### src/rtl/hazard_control_unit.sv
// hazard_control_unit: pipeline stall/flush/forwarding control with a multi-cycle MDU freeze FSM
module hazard_control_unit #(
  parameter int MDU_LAT = 8,
  parameter int CNT_W   = 16
) (
  input  logic             clk_i,
  input  logic             reset_i,
  input  logic [4:0]       id_rs_i,
  input  logic [4:0]       id_rt_i,
  input  logic             id_uses_rs_i,
  input  logic             id_uses_rt_i,
  input  logic [4:0]       ex_rs_i,
  input  logic [4:0]       ex_rt_i,
  input  logic [4:0]       ex_rd_i,
  input  logic             ex_regwrite_i,
  input  logic             ex_memread_i,
  input  logic             ex_mdu_start_i,
  input  logic             ex_branch_taken_i,
  input  logic [4:0]       mem_rd_i,
  input  logic             mem_regwrite_i,
  input  logic [4:0]       wb_rd_i,
  input  logic             wb_regwrite_i,
  output logic             pc_en_o,
  output logic             ifid_en_o,
  output logic             ifid_flush_o,
  output logic             idex_en_o,
  output logic             idex_bubble_o,
  output logic             exmem_bubble_o,
  output logic [1:0]       fwd_a_o,
  output logic [1:0]       fwd_b_o,
  output logic             mdu_busy_o,
  output logic [CNT_W-1:0] stall_cycles_o
);
  localparam int CW = (MDU_LAT > 2) ? $clog2(MDU_LAT) : 1;
  typedef enum logic {RUN, MDU_WAIT} state_t;
  state_t           state_q, state_d;
  logic [CW-1:0]    mdu_cnt_q, mdu_cnt_d;
  logic [CNT_W-1:0] stall_q, stall_d;
  logic             load_use;
  assign fwd_a_o = (mem_regwrite_i && mem_rd_i != 5'd0 && mem_rd_i == ex_rs_i) ? 2'b01 :
                   (wb_regwrite_i && wb_rd_i != 5'd0 && wb_rd_i == ex_rs_i) ? 2'b10 : 2'b00;
  assign fwd_b_o = (mem_regwrite_i && mem_rd_i != 5'd0 && mem_rd_i == ex_rt_i) ? 2'b01 :
                   (wb_regwrite_i && wb_rd_i != 5'd0 && wb_rd_i == ex_rt_i) ? 2'b10 : 2'b00;
  assign load_use = ex_memread_i && ex_regwrite_i && ex_rd_i != 5'd0 &&
                    ((id_uses_rs_i && ex_rd_i == id_rs_i) || (id_uses_rt_i && ex_rd_i == id_rt_i));
  assign stall_d = (!pc_en_o && !(&stall_q)) ? stall_q + CNT_W'(1) : stall_q;
  assign stall_cycles_o = stall_q;
  // MDU freeze takes precedence, then taken branch (squashes any load-use victim), then load-use
  always_comb begin
    state_d        = state_q;
    mdu_cnt_d      = mdu_cnt_q;
    pc_en_o        = 1'b1;
    ifid_en_o      = 1'b1;
    ifid_flush_o   = 1'b0;
    idex_en_o      = 1'b1;
    idex_bubble_o  = 1'b0;
    exmem_bubble_o = 1'b0;
    mdu_busy_o     = 1'b0;
    if (state_q == MDU_WAIT) begin
      pc_en_o        = 1'b0;
      ifid_en_o      = 1'b0;
      idex_en_o      = 1'b0;
      mdu_busy_o     = 1'b1;
      exmem_bubble_o = mdu_cnt_q != '0;
      state_d        = (mdu_cnt_q == '0) ? RUN : MDU_WAIT;
      mdu_cnt_d      = (mdu_cnt_q == '0) ? mdu_cnt_q : mdu_cnt_q - CW'(1);
    end else if (ex_mdu_start_i) begin
      state_d        = MDU_WAIT;
      mdu_cnt_d      = CW'(MDU_LAT - 2);
      pc_en_o        = 1'b0;
      ifid_en_o      = 1'b0;
      idex_en_o      = 1'b0;
      exmem_bubble_o = 1'b1;
    end else if (ex_branch_taken_i) begin
      ifid_flush_o   = 1'b1;
      idex_bubble_o  = 1'b1;
    end else if (load_use) begin
      pc_en_o        = 1'b0;
      ifid_en_o      = 1'b0;
      idex_bubble_o  = 1'b1;
    end
  end
  // State, MDU countdown and saturating stall counter; reset aborts any MDU op
  always_ff @(posedge clk_i or posedge reset_i) begin
    if (reset_i) begin
      state_q   <= RUN;
      mdu_cnt_q <= '0;
      stall_q   <= '0;
    end else begin
      state_q   <= state_d;
      mdu_cnt_q <= mdu_cnt_d;
      stall_q   <= stall_d;
    end
  end
endmodule

### config.mk
export PLATFORM = ihp-sg13g2
export DESIGN_NAME = hazard_control_unit
export DESIGN_NICKNAME = d
export VERILOG_FILES = /design/src/rtl/hazard_control_unit.sv
export SDC_FILE = /design/constraint.sdc
export NUM_CORES = 1
export LEC_CHECK = 0
export BUFFER_PORTS_ARGS = -buffer_cell sg13g2_buf_4
export CORE_UTILIZATION = 45
export DETAILED_ROUTE_END_ITERATION = 8
export PLACE_DENSITY = 0.77
export REMOVE_ABC_BUFFERS = 1
export SKIP_CTS_REPAIR_TIMING = 1
export SYNTH_ARGS = -nofsm -noshare
export SYNTH_HDL_FRONTEND = slang
export SYNTH_SLANG_ARGS = --single-unit
### constraint.sdc
create_clock -name clk_i -period 2.61 [get_ports clk_i]
set_clock_uncertainty 0.05 [all_clocks]
set_input_delay 0.1305 -clock clk_i [delete_from_list [all_inputs] [get_ports clk_i]]
set_output_delay 0.1305 -clock clk_i [all_outputs]
set_load 0.02 [all_outputs]
==> results by group, run 1 <==
Run status
  • Run status: complete, no violations

Synth
  • Sequential share of the synthesized area: 40.8%
  • Synthesized area: 0.00240 mm²
  • Synth Warn #: 1
  • Post-Syn Instances: 142
  • Synth unique cells: 23
  • Mean post-synth cell area: 16.9 µm²
  • Synthesis-stage register bit count: 20

Die
  • Rows: 18
  • Die area: 0.0117 mm²
  • Die X: 108 µm
  • Tapcell count: 0
  • CORE AREA: 0.00493 mm²
  • Die Y: 108 µm
  • Initial Utilization: 48.6%
  • Boundary Pins: 72

GRT
  • Total grt overflow: 0
  • Overall Global Routing Usage: 6.93%
  • First-pass GRT wire length: 9040 µm
  • Largest net degree at the start of global routing: 9
  • Vias in the first global route: 1342
  • Initial antenna violation count: 0

Route
  • WL Metal4: 63 µm
  • DRC: 0
  • Metal3 wire len: 2670 µm
  • Metal2 WL: 2980 µm
  • Final wirelength: 5710 µm
  • DRT antenna net count: 0
  • Detailed Route Iter0 Violations: 60
  • Wire length per cell: 26.1 µm
  • Top sig layer: Metal4
  • Vias: 1216
  • DR pass1 iterations: 4
  • Vias per cell: 5.55

STA
  • Final hold vios: 0
  • Final setup TNS: 0 ns
  • Crit share post-route: 60.2%
  • Max-fanout violation count: 0
  • Post-layout minimum cycle time: 1.57 ns
  • Relative slew slack: 87.9%
  • Fmax: 636 MHz
  • Worst-margin pin slew: 0.303 ns
  • Slew Viols, Final: 0
  • Post-route setup slack: 1.04 ns
  • RSZ-0062 raised after global routing: no
  • Setup-failing EPs final: 0

Place
  • Setup WS pre-CTS: 0.998 ns
  • GP Congestion: 0.584
  • Port bufs: 71
  • DP Wirelength: 5000 µm

Clock tree
  • Clk sink count: 20
  • Insertion delay to the later sink of the worst-skew pair: 0.18 ns
  • CTS tree: built
  • Num CTS Buffers: 5
  • Worst-path clk slew: 0.04 ns
  • Root Buffer: buf_4
  • H-tree level count: 2
  • CTS max path bufs: 2

Layout
  • Share of cells above drive strength 1: 35.6%
  • Layout fillers: 226
  • Ant. Diodes: 0
  • Sequential Area: 980 µm²
  • Nets: 266
  • Synth-to-layout area growth: 45.4%
  • Multi-input logic area: 0.00134 mm²

Setup path
  • Crit-path max FO: 8
  • FF-to-FF Start: stall_cycles_o[2]
  • WP data arrival: 1.58 ns
  • FF-to-FF path depth: 7
  • Critical Path Source: stall_cycles_o[2]
  • Crit end category: flop
  • CP required: 2.62 ns
  • WS Path Type: flop to flop
  • Type of origin of the critical path: flop

Pwr
  • Cell Pwr Density: 307 mW/mm²
  • Pleak: 122 nW
  • VDD IR max: 0.00439 V

Worst hold path
  • Min-delay src: ex_mdu_start_i
  • WHS Path Cells: 3
  • Hold crit path type: input port to flop

Job
  • Max Cap Viol: 0
==> state kept, by name, summed over array words and instances (netlist names) <==
register and cells:
stall_cycles_o 16, mdu_cnt_q 3, state_q 1
==> where the power goes <==
group / internal (mW) / total, mW / switching [mW]
clock: 0.0703 / 0.133 / 0.0624
combinational: 0.188 / 0.348 / 0.160
sequential: 0.534 / 0.590 / 0.0554
total: 0.792 / 1.07 / 0.278
==> worst max-delay path, stage by stage (launching register included) <==
cell and delay, ns:
dfrbpq_1 0.22, and4_2 0.22, nand4_1 0.18, nor3_2 0.15
nand3_1 0.26, buf_1 0.20, nand4_1 0.09, xnor2_1 0.09
==> final cells by class <==
cell class / instances / area share, %
multi-input cells: 112 / 38.3
clock buffers: 5 / 2.08
flip-flops and latches: 20 / 28.1
inverters: 6 / 0.937
repair buffers: 76 / 30.6
==> synthesized netlist by cell type <==
| cell | instances | area share (%) |
|---|---|---|
| o21ai_1 | 7 | 2.6 |
| or4_1 | 4 | 2.4 |
| xnor2_1 | 22 | 13 |
| and3_1 | 3 | 1.6 |
| a22oi_1 | 1 | 0.45 |
| and4_2 | 1 | 0.68 |
| and4_1 | 1 | 0.61 |
| nand2b_1 | 4 | 1.5 |
| nand4_1 | 7 | 3.2 |
| nor2_1 | 4 | 1.2 |
| mux2_1 | 1 | 0.76 |
| a21o_1 | 1 | 0.53 |
| nor2b_1 | 1 | 0.38 |
| inv_1 | 6 | 1.4 |
| nand3_1 | 14 | 5.3 |
| nand2_1 | 4 | 1.2 |
| xor2_1 | 22 | 13 |
| dfrbpq_1 | 20 | 41 |
| buf_4 | 3 | 1.8 |
| nor4_1 | 8 | 3.6 |
| nor3_2 | 1 | 0.68 |
| buf_1 | 1 | 0.30 |
| and2_1 | 6 | 2.3 |
==> layer usage <==
layer | global-route usage (%) | vias up
Metal1 | - | 668
Metal2 | 16.8 | 535
Metal3 | 11.6 | 13
Metal4 | 0.0405 | 0
Metal5 | 0 | -
==> placed cells by master (no fill, tap or decap), types with 5 or more instances in the layout <==
| cell | n |
|---|---|
| inv_1 | 6 |
| xnor2_1 | 22 |
| xor2_1 | 22 |
| and2_1 | 6 |
| dfrbpq_1 | 20 |
| buf_4 | 76 |
| nand3_1 | 14 |
| nor4_1 | 8 |
| o21ai_1 | 7 |
| nand4_1 | 7 |
| buf_1 | 5 |
==> worst paths after layout <==
| kind | slack, ns | to |
|---|---|---|
| worst max-delay path | 1.04 | stall_cycles_o[5] |
| worst min-delay path | 0.08 | mdu_cnt_q[2] |
| worst max register to register | 1.04 | stall_cycles_o[5] |
| worst min register to register | 0.25 | stall_cycles_o[3] |
| max in group asynchronous | 2.03 | stall_cycles_o[1] |
| min in group asynchronous | 0.19 | state_q |
==> per-stage QoR <==
step	power, mW	cell area [µm²]	instances	utilization (%)	hold WS, ns
3_5_place_dp	0.947	3410	214	69.2	0.239
5_1_grt	1.13	3490	219	70.7	0.0753
3_3_place_gp	0.933	3410	214	69.2	0.230
4_1_cts	1.08	3490	219	70.7	0.0731
2_1_floorplan	0.754	2350	138	-	0.183
6_report	1.07	3490	219	70.7	0.0757
==> cell families (layout without fill, tap and decap cells) <==
logic type / count (synthesis) / in the layout / share of synthesized area (%)
and+or+nand+nor: 58 / 58 / 24.7
xor gates and xnor gates: 44 / 44 / 26.6
DFF: 20 / 20 / 40.8
buffers and inverters: 10 / 87 / 3.48
AOI/OAI and AO/OA: 9 / 9 / 3.63
muxes: 1 / 1 / 0.756
Note: power is estimated with default switching activity, not from simulation.
==> run 2: changes to the inputs <==
Settings changed: CORE_UTILIZATION 45 to 43.
Clock period 2.61 ns to 1.4 ns, I/O delays scaled along.
==> run 2 against run 1 <==
Effect of this change:
- the run now ends with hold timing unresolved
- sequential power grew 83%
- largest cell class unchanged
- clock power grew 86%
- worst setup slack lost 0.99 ns
- largest power group unchanged
==> results by group, run 2 (same netlist as run 1, synthesis figures left out) <==
GRT
  • Initial antenna violation count: 0 (unchanged)
  • Total grt overflow: 0 (unchanged)
  • Vias in the first global route: 1346 (was 1342)
  • Overall Global Routing Usage: 7.14% (was 6.93%)
  • First-pass GRT wire length: 9420 µm (was 9040 µm)
  • Largest net degree at the start of global routing: 9 (unchanged)

Pwr
  • Cell Pwr Density: 565 mW/mm² (was 307 mW/mm²)
  • Pleak: 139 nW (was 122 nW)
  • VDD IR max: 0.00597 V (was 0.00439 V)

Job
  • Max Cap Viol: 0 (unchanged)

Setup path
  • Crit-path max FO: 5 (was 8)
  • FF-to-FF path depth: 7 (unchanged)
  • CP required: 1.42 ns (was 2.62 ns)
  • RR Endpoint: stall_cycles_o[10] (was stall_cycles_o[5])
  • R2r setup slk: 0.05 ns (was 1.04 ns)
  • Crit end category: flop (unchanged)
  • WP data arrival: 1.36 ns (was 1.58 ns)
  • WS Path Type: flop to flop (unchanged)
  • FF-to-FF Start: stall_cycles_o[3] (was stall_cycles_o[2])
  • Type of origin of the critical path: flop (unchanged)

Clock tree
  • Num CTS Buffers: 5 (unchanged)
  • Root Buffer: buf_4 (unchanged)
  • CTS max path bufs: 2 (unchanged)
  • Insertion delay to the later sink of the worst-skew pair: 0.18 ns (about the same)
  • CTS tree: built (unchanged)
  • H-tree level count: 2 (unchanged)
  • Worst-path clk slew: 0.04 ns (about the same)
  • Clk sink count: 20 (unchanged)

Worst hold path
  • WHS Path Cells: 3 (unchanged)
  • Hold crit path type: input port to flop (unchanged)
  • Hold endpoint: mdu_cnt_q[2] (unchanged)
  • Min-delay src: ex_mdu_start_i (unchanged)

Place
  • Placed cell count: 226 (was 214)
  • DP Area: 0.00350 mm² (was 0.00341 mm²)
  • GP Congestion: 0.587 (was 0.584)
  • DP Wirelength: 5250 µm (was 5000 µm)
  • Setup WS pre-CTS: -0.00230 ns (was 0.998 ns)
  • Port bufs: 71 (unchanged)

Route
  • Metal2 WL: 3630 µm (was 2980 µm)
  • Vias: 1279 (was 1216)
  • Final wirelength: 5980 µm (was 5710 µm)
  • Top sig layer: Metal4 (unchanged)
  • WL Metal4: 69 µm (was 63 µm)
  • Wire length per cell: 25.1 µm (was 26.1 µm)
  • Metal3 wire len: 2280 µm (was 2670 µm)
  • Detailed Route Iter0 Violations: 76 (was 60)
  • DRT antenna net count: 0 (unchanged)
  • DRC: 0 (unchanged)
  • Vias per cell: 5.37 (was 5.55)
  • DR pass1 iterations: 4 (unchanged)

STA
  • Fmax: 742 MHz (was 636 MHz)
  • RSZ-0062 raised after global routing: yes (was no)
  • Crit share post-route: 96.2% (was 60.2%)
  • Worst-margin pin slew: 0.230 ns (was 0.303 ns)
  • Slew Viols, Final: 0 (unchanged)
  • Hold slack: -0.00263 ns (was 0.0757 ns)
  • Setup-failing EPs final: 0 (unchanged)
  • Post-route setup slack: 0.0527 ns (was 1.04 ns)
  • Relative slew slack: 90.8% (was 87.9%)
  • Post-layout minimum cycle time: 1.35 ns (was 1.57 ns)
  • Max-fanout violation count: 0 (unchanged)
  • Final hold vios: 1 (was 0)

Layout
  • Nets: 285 (was 266)
  • Synth-to-layout area growth: 51.7% (was 45.4%)
  • Finished Cell Area: 0.00364 mm² (was 0.00349 mm²)
  • Final Util: 68.1% (was 70.7%)
  • Commonest non-fill, non-tap cell in the layout: buf_4 (unchanged)
  • Final Non-Filler Cells: 238 (was 219)
  • Max reg flops: 16 (unchanged)
  • Ant. Diodes: 0 (unchanged)
  • Share of cells above drive strength 1: 34.5% (was 35.6%)
  • Most frequent cells in the layout: 77 x buf_4, 22 x xor2_1, 22 x xnor2_1 (was 76 x buf_4, 22 x xor2_1, 22 x xnor2_1)

Die
  • Tapcell count: 0 (unchanged)
  • Die area: 0.0120 mm² (was 0.0117 mm²)
  • Initial Utilization: 44.9% (was 48.6%)
  • Die X: 110 µm (was 108 µm)
  • Die Y: 110 µm (was 108 µm)
  • Boundary Pins: 72 (unchanged)
  • Rows: 19 (was 18)
  • CORE AREA: 0.00534 mm² (was 0.00493 mm²)

Run status
  • Run status: complete, but fails checks (was complete, no violations)
  • Failing checks: hold timing
[run 2: changes by cell type in the layout (fill, tap and decap cells not counted), sizes merged]
cell | before | now
buf | 81 | 100
[run 2: worst max-delay path, stage by stage (launching register included)]
cell	delay, ns
dfrbpq_1	0.18
and4_2	0.19
buf_1	0.09
and3_1	0.14
and2_1	0.14
and3_1	0.15
nand4_1	0.15
xnor2_1	0.12
[run 2: how the worst max path moves through the flow]
stage / startpoint / end / slack, ns
4_1_cts: stall_cycles_o[1] / stall_cycles_o[3] / -0.02
2_1_floorplan: stall_cycles_o[2] / stall_cycles_o[11] / -0.10
3_5_place_dp: stall_cycles_o[3] / stall_cycles_o[3] / -0.002
5_1_grt: stall_cycles_o[3] / stall_cycles_o[5] / -0.04
3_3_place_gp: ex_rd_i[2] / stall_cycles_o[14] / 0.02
6_report: stall_cycles_o[3] / stall_cycles_o[10] / 0.05
[run 2: area by class of cell]
class,count,area [µm²]
clock buffer,5,72.6
sequential,20,982
multi-input combinational,112,1340
fill,250,1710
timing repair buffer,95,1220
inverter,6,32.7
[run 2: metrics by stage]
stage          TNS [ns]  total power, mW
2_1_floorplan     -1.21             1.41
3_3_place_gp          0             1.76
3_5_place_dp   -0.00230             1.81
4_1_cts         -0.0384             2.05
5_1_grt          -0.315             2.16
6_report              0             2.06
[run 2: layer usage]
layer | vias up | track usage (%)
Metal3 | 19 | 9.63
Metal2 | 553 | 20.4
Metal1 | 707 | -
Metal5 | - | 0
Metal4 | 0 | 0
[run 2: power breakdown]
group / total (mW) / internal (mW) / switching [mW]
Sequential: 1.08 / 0.998 / 0.0799
Combinational: 0.732 / 0.390 / 0.342
Clock: 0.247 / 0.131 / 0.116
Total: 2.06 / 1.52 / 0.538
==> run 3: changes to the inputs <==
Settings changed: GPL_TIMING_DRIVEN set to 0, MAX_ROUTING_LAYER set to Metal4.
==> run 3 against run 2 <==
Effect of this change:
- the run now ends clean
- combinational power shrank 7.7%
- cell count shrank 4.2%
- critical path type unchanged
- count of clock-buffer cells in the layout is the same
- largest power group unchanged
- register-to-register slack gained 0.06 ns
==> results by group, run 3 (same netlist as run 1, synthesis figures left out) <==
Setup path
  • WS Path Type: flop to flop (unchanged)
  • CP Cell Sequence: and4_2, nand4_1, nor3_2, nand3_1, buf_4, nand4_1, xnor2_1 (was and4_2, buf_1, and3_1, and2_1, and3_1, nand4_1, xnor2_1)
  • Slowest CP cell: dfrbpq_2 (was and4_2)
  • CP Buf/Inv Count: 1 (unchanged)
  • CP delay by family, top: simple AND/OR/NAND/NOR gates (unchanged)
  • Cell with the most instances on the worst path: nand4_1 (was and3_1)
  • CP required: 1.41 ns (was 1.42 ns)
  • Crit end category: flop (unchanged)
  • Type of origin of the critical path: flop (unchanged)
  • WP data arrival: 1.30 ns (was 1.36 ns)
  • Crit-path max FO: 8 (was 5)
  • CP max stage delay: 0.21 ns (was 0.19 ns)

Die
  • Tapcell count: 0 (unchanged)
  • Die Y: 110 µm (unchanged)
  • Boundary Pins: 72 (unchanged)
  • Initial Utilization: 44.9% (unchanged)
  • Die area: 0.0120 mm² (unchanged)
  • Die X: 110 µm (unchanged)
  • Rows: 19 (unchanged)
  • CORE AREA: 0.00534 mm² (unchanged)

Layout
  • Final Non-Filler Cells: 228 (was 238)
  • Share of cells above drive strength 1: 38.2% (was 34.5%)
  • Commonest non-fill, non-tap cell in the layout: buf_4 (unchanged)
  • Max reg flops: 16 (unchanged)
  • Nets: 275 (was 285)
  • Final Util: 67.0% (was 68.1%)
  • Synth-to-layout area growth: 49.3% (was 51.7%)
  • Ant. Diodes: 0 (unchanged)
  • Most frequent cells in the layout: 78 x buf_4, 22 x xor2_1, 22 x xnor2_1 (was 77 x buf_4, 22 x xor2_1, 22 x xnor2_1)

Pwr
  • VDD IR max: 0.00692 V (was 0.00597 V)
  • Internal power: 1.51 mW (was 1.52 mW)
  • Psw: 0.534 mW (was 0.538 mW)
  • Reg power frac: 54.3% (was 52.4%)
  • Clock power share: 12.6% (was 12.0%)
  • Comb power frac: 33.1% (was 35.6%)
  • Cell Pwr Density: 570 mW/mm² (was 565 mW/mm²)
  • Switching share of total power: 26.1% (about the same)
  • Pleak: 140 nW (was 139 nW)

Place
  • Placed cell count: 216 (was 226)
  • GP Congestion: 0.715 (was 0.587)
  • Port bufs: 71 (unchanged)
  • DP Wirelength: 5150 µm (was 5250 µm)

Clock tree
  • Clk sink count: 20 (unchanged)
  • Insertion delay to the later sink of the worst-skew pair: 0.19 ns (was 0.18 ns)
  • H-tree level count: 2 (unchanged)
  • Num CTS Buffers: 5 (unchanged)
  • Root Buffer: buf_4 (unchanged)
  • CTS tree: built (unchanged)
  • Worst-path clk slew: 0.04 ns (about the same)
  • CTS max path bufs: 2 (unchanged)

Job
  • Max Cap Viol: 0 (unchanged)

STA
  • Setup-failing EPs final: 0 (unchanged)
  • Relative slew slack: 89.9% (was 90.8%)
  • RSZ-0062 raised after global routing: no (was yes)
  • Crit share post-route: 92.2% (was 96.2%)
  • Fmax: 775 MHz (was 742 MHz)
  • Worst-margin pin slew: 0.252 ns (was 0.230 ns)
  • Max-fanout violation count: 0 (unchanged)
  • Post-layout minimum cycle time: 1.29 ns (was 1.35 ns)
  • Final hold vios: 0 (was 1)
  • Slew Viols, Final: 0 (unchanged)

Route
  • Vias per cell: 5.56 (was 5.37)
  • DR pass1 iterations: 4 (unchanged)
  • Final wirelength: 6060 µm (was 5980 µm)
  • DRC: 0 (unchanged)
  • DRT antenna net count: 0 (unchanged)
  • Wire length per cell: 26.6 µm (was 25.1 µm)
  • Detailed Route Iter0 Violations: 44 (was 76)
  • Vias: 1268 (was 1279)

GRT
  • First-pass GRT wire length: 9120 µm (was 9420 µm)
  • Metal3 Usage GRT: 9.33% (was 9.63%)
  • Largest net degree at the start of global routing: 9 (unchanged)
  • Total grt overflow: 0 (unchanged)
  • Vias in the first global route: 1329 (was 1346)
  • GRT Max-Usage Layer: Metal2 (unchanged)
  • Metal4 GRT Util: 0% (unchanged)
  • Initial antenna violation count: 0 (unchanged)
  • Overall Global Routing Usage: 9.70% (was 7.14%)
  • GR Layer Usage Metal2: 19.9% (was 20.4%)

Worst hold path
  • Hold crit path type: input port to flop (unchanged)

Run status
  • Run status: complete, no violations (was complete, but fails checks)
run 3: worst paths after layout:
check	startpoint	endpoint	slack, ns	depth (start not counted)
max	stall_cycles_o[1]	stall_cycles_o[11]	0.11	7
min in group asynchronous	reset_i	stall_cycles_o[3]	0.21	3
max reg2reg	stall_cycles_o[1]	stall_cycles_o[11]	0.11	7
min reg2reg	stall_cycles_o[10]	stall_cycles_o[10]	0.24	1
max in group asynchronous	reset_i	stall_cycles_o[2]	0.79	4
min	ex_mdu_start_i	mdu_cnt_q[2]	0.01	3
run 3: cell type report:
class,count,area [µm²]
Clock buffer,5,72.6
Multi-Input combinational cell,112,1340
Sequential cell,20,987
Timing Repair Buffer,85,1150
Inverter,6,32.7
Fill cell,257,1760
run 3: per-stage QoR:
step	hold WS, ns	power, mW	setup slack [ns]	TNS [ns]	cell area [µm²]
finish	0.0115	2.04	0.110	0	3580
detailed placement	0.212	1.76	-0.275	-2.01	3430
global route	0.00716	2.13	0.00569	0	3580
global placement	0.194	1.72	-0.335	-5.13	3380
floorplan	0.123	1.41	-0.104	-1.21	2350
CTS	0.0135	2.01	-0.145	-0.910	3500
run 3: power by group through the flow:
stage          Clock (mW)  Sequential [mW]  Combinational (mW)
6_report            0.257             1.11               0.676
5_1_grt             0.280             1.12               0.730
4_1_cts             0.259             1.10               0.656
3_5_place_dp            0             1.11               0.655
3_3_place_gp            0             1.10               0.626
2_1_floorplan           0             1.14               0.263
run 3: layer usage:
layer / routed length [µm] / vias up / part of all wire (%)
Metal4: 88 / 0 / 1.5
Metal1: - / 684 / -
Metal2: 3730 / 560 / 61
Metal3: 2250 / 24 / 37
Metal5: 0 / - / 0
run 3: worst register-to-register path, stage delays in order, from the launching register on:
cell	delay (ns)
dfrbpq_2	0.21
and4_2	0.21
nand4_1	0.17
nor3_2	0.12
nand3_1	0.12
buf_4	0.13
nand4_1	0.07
xnor2_1	0.10
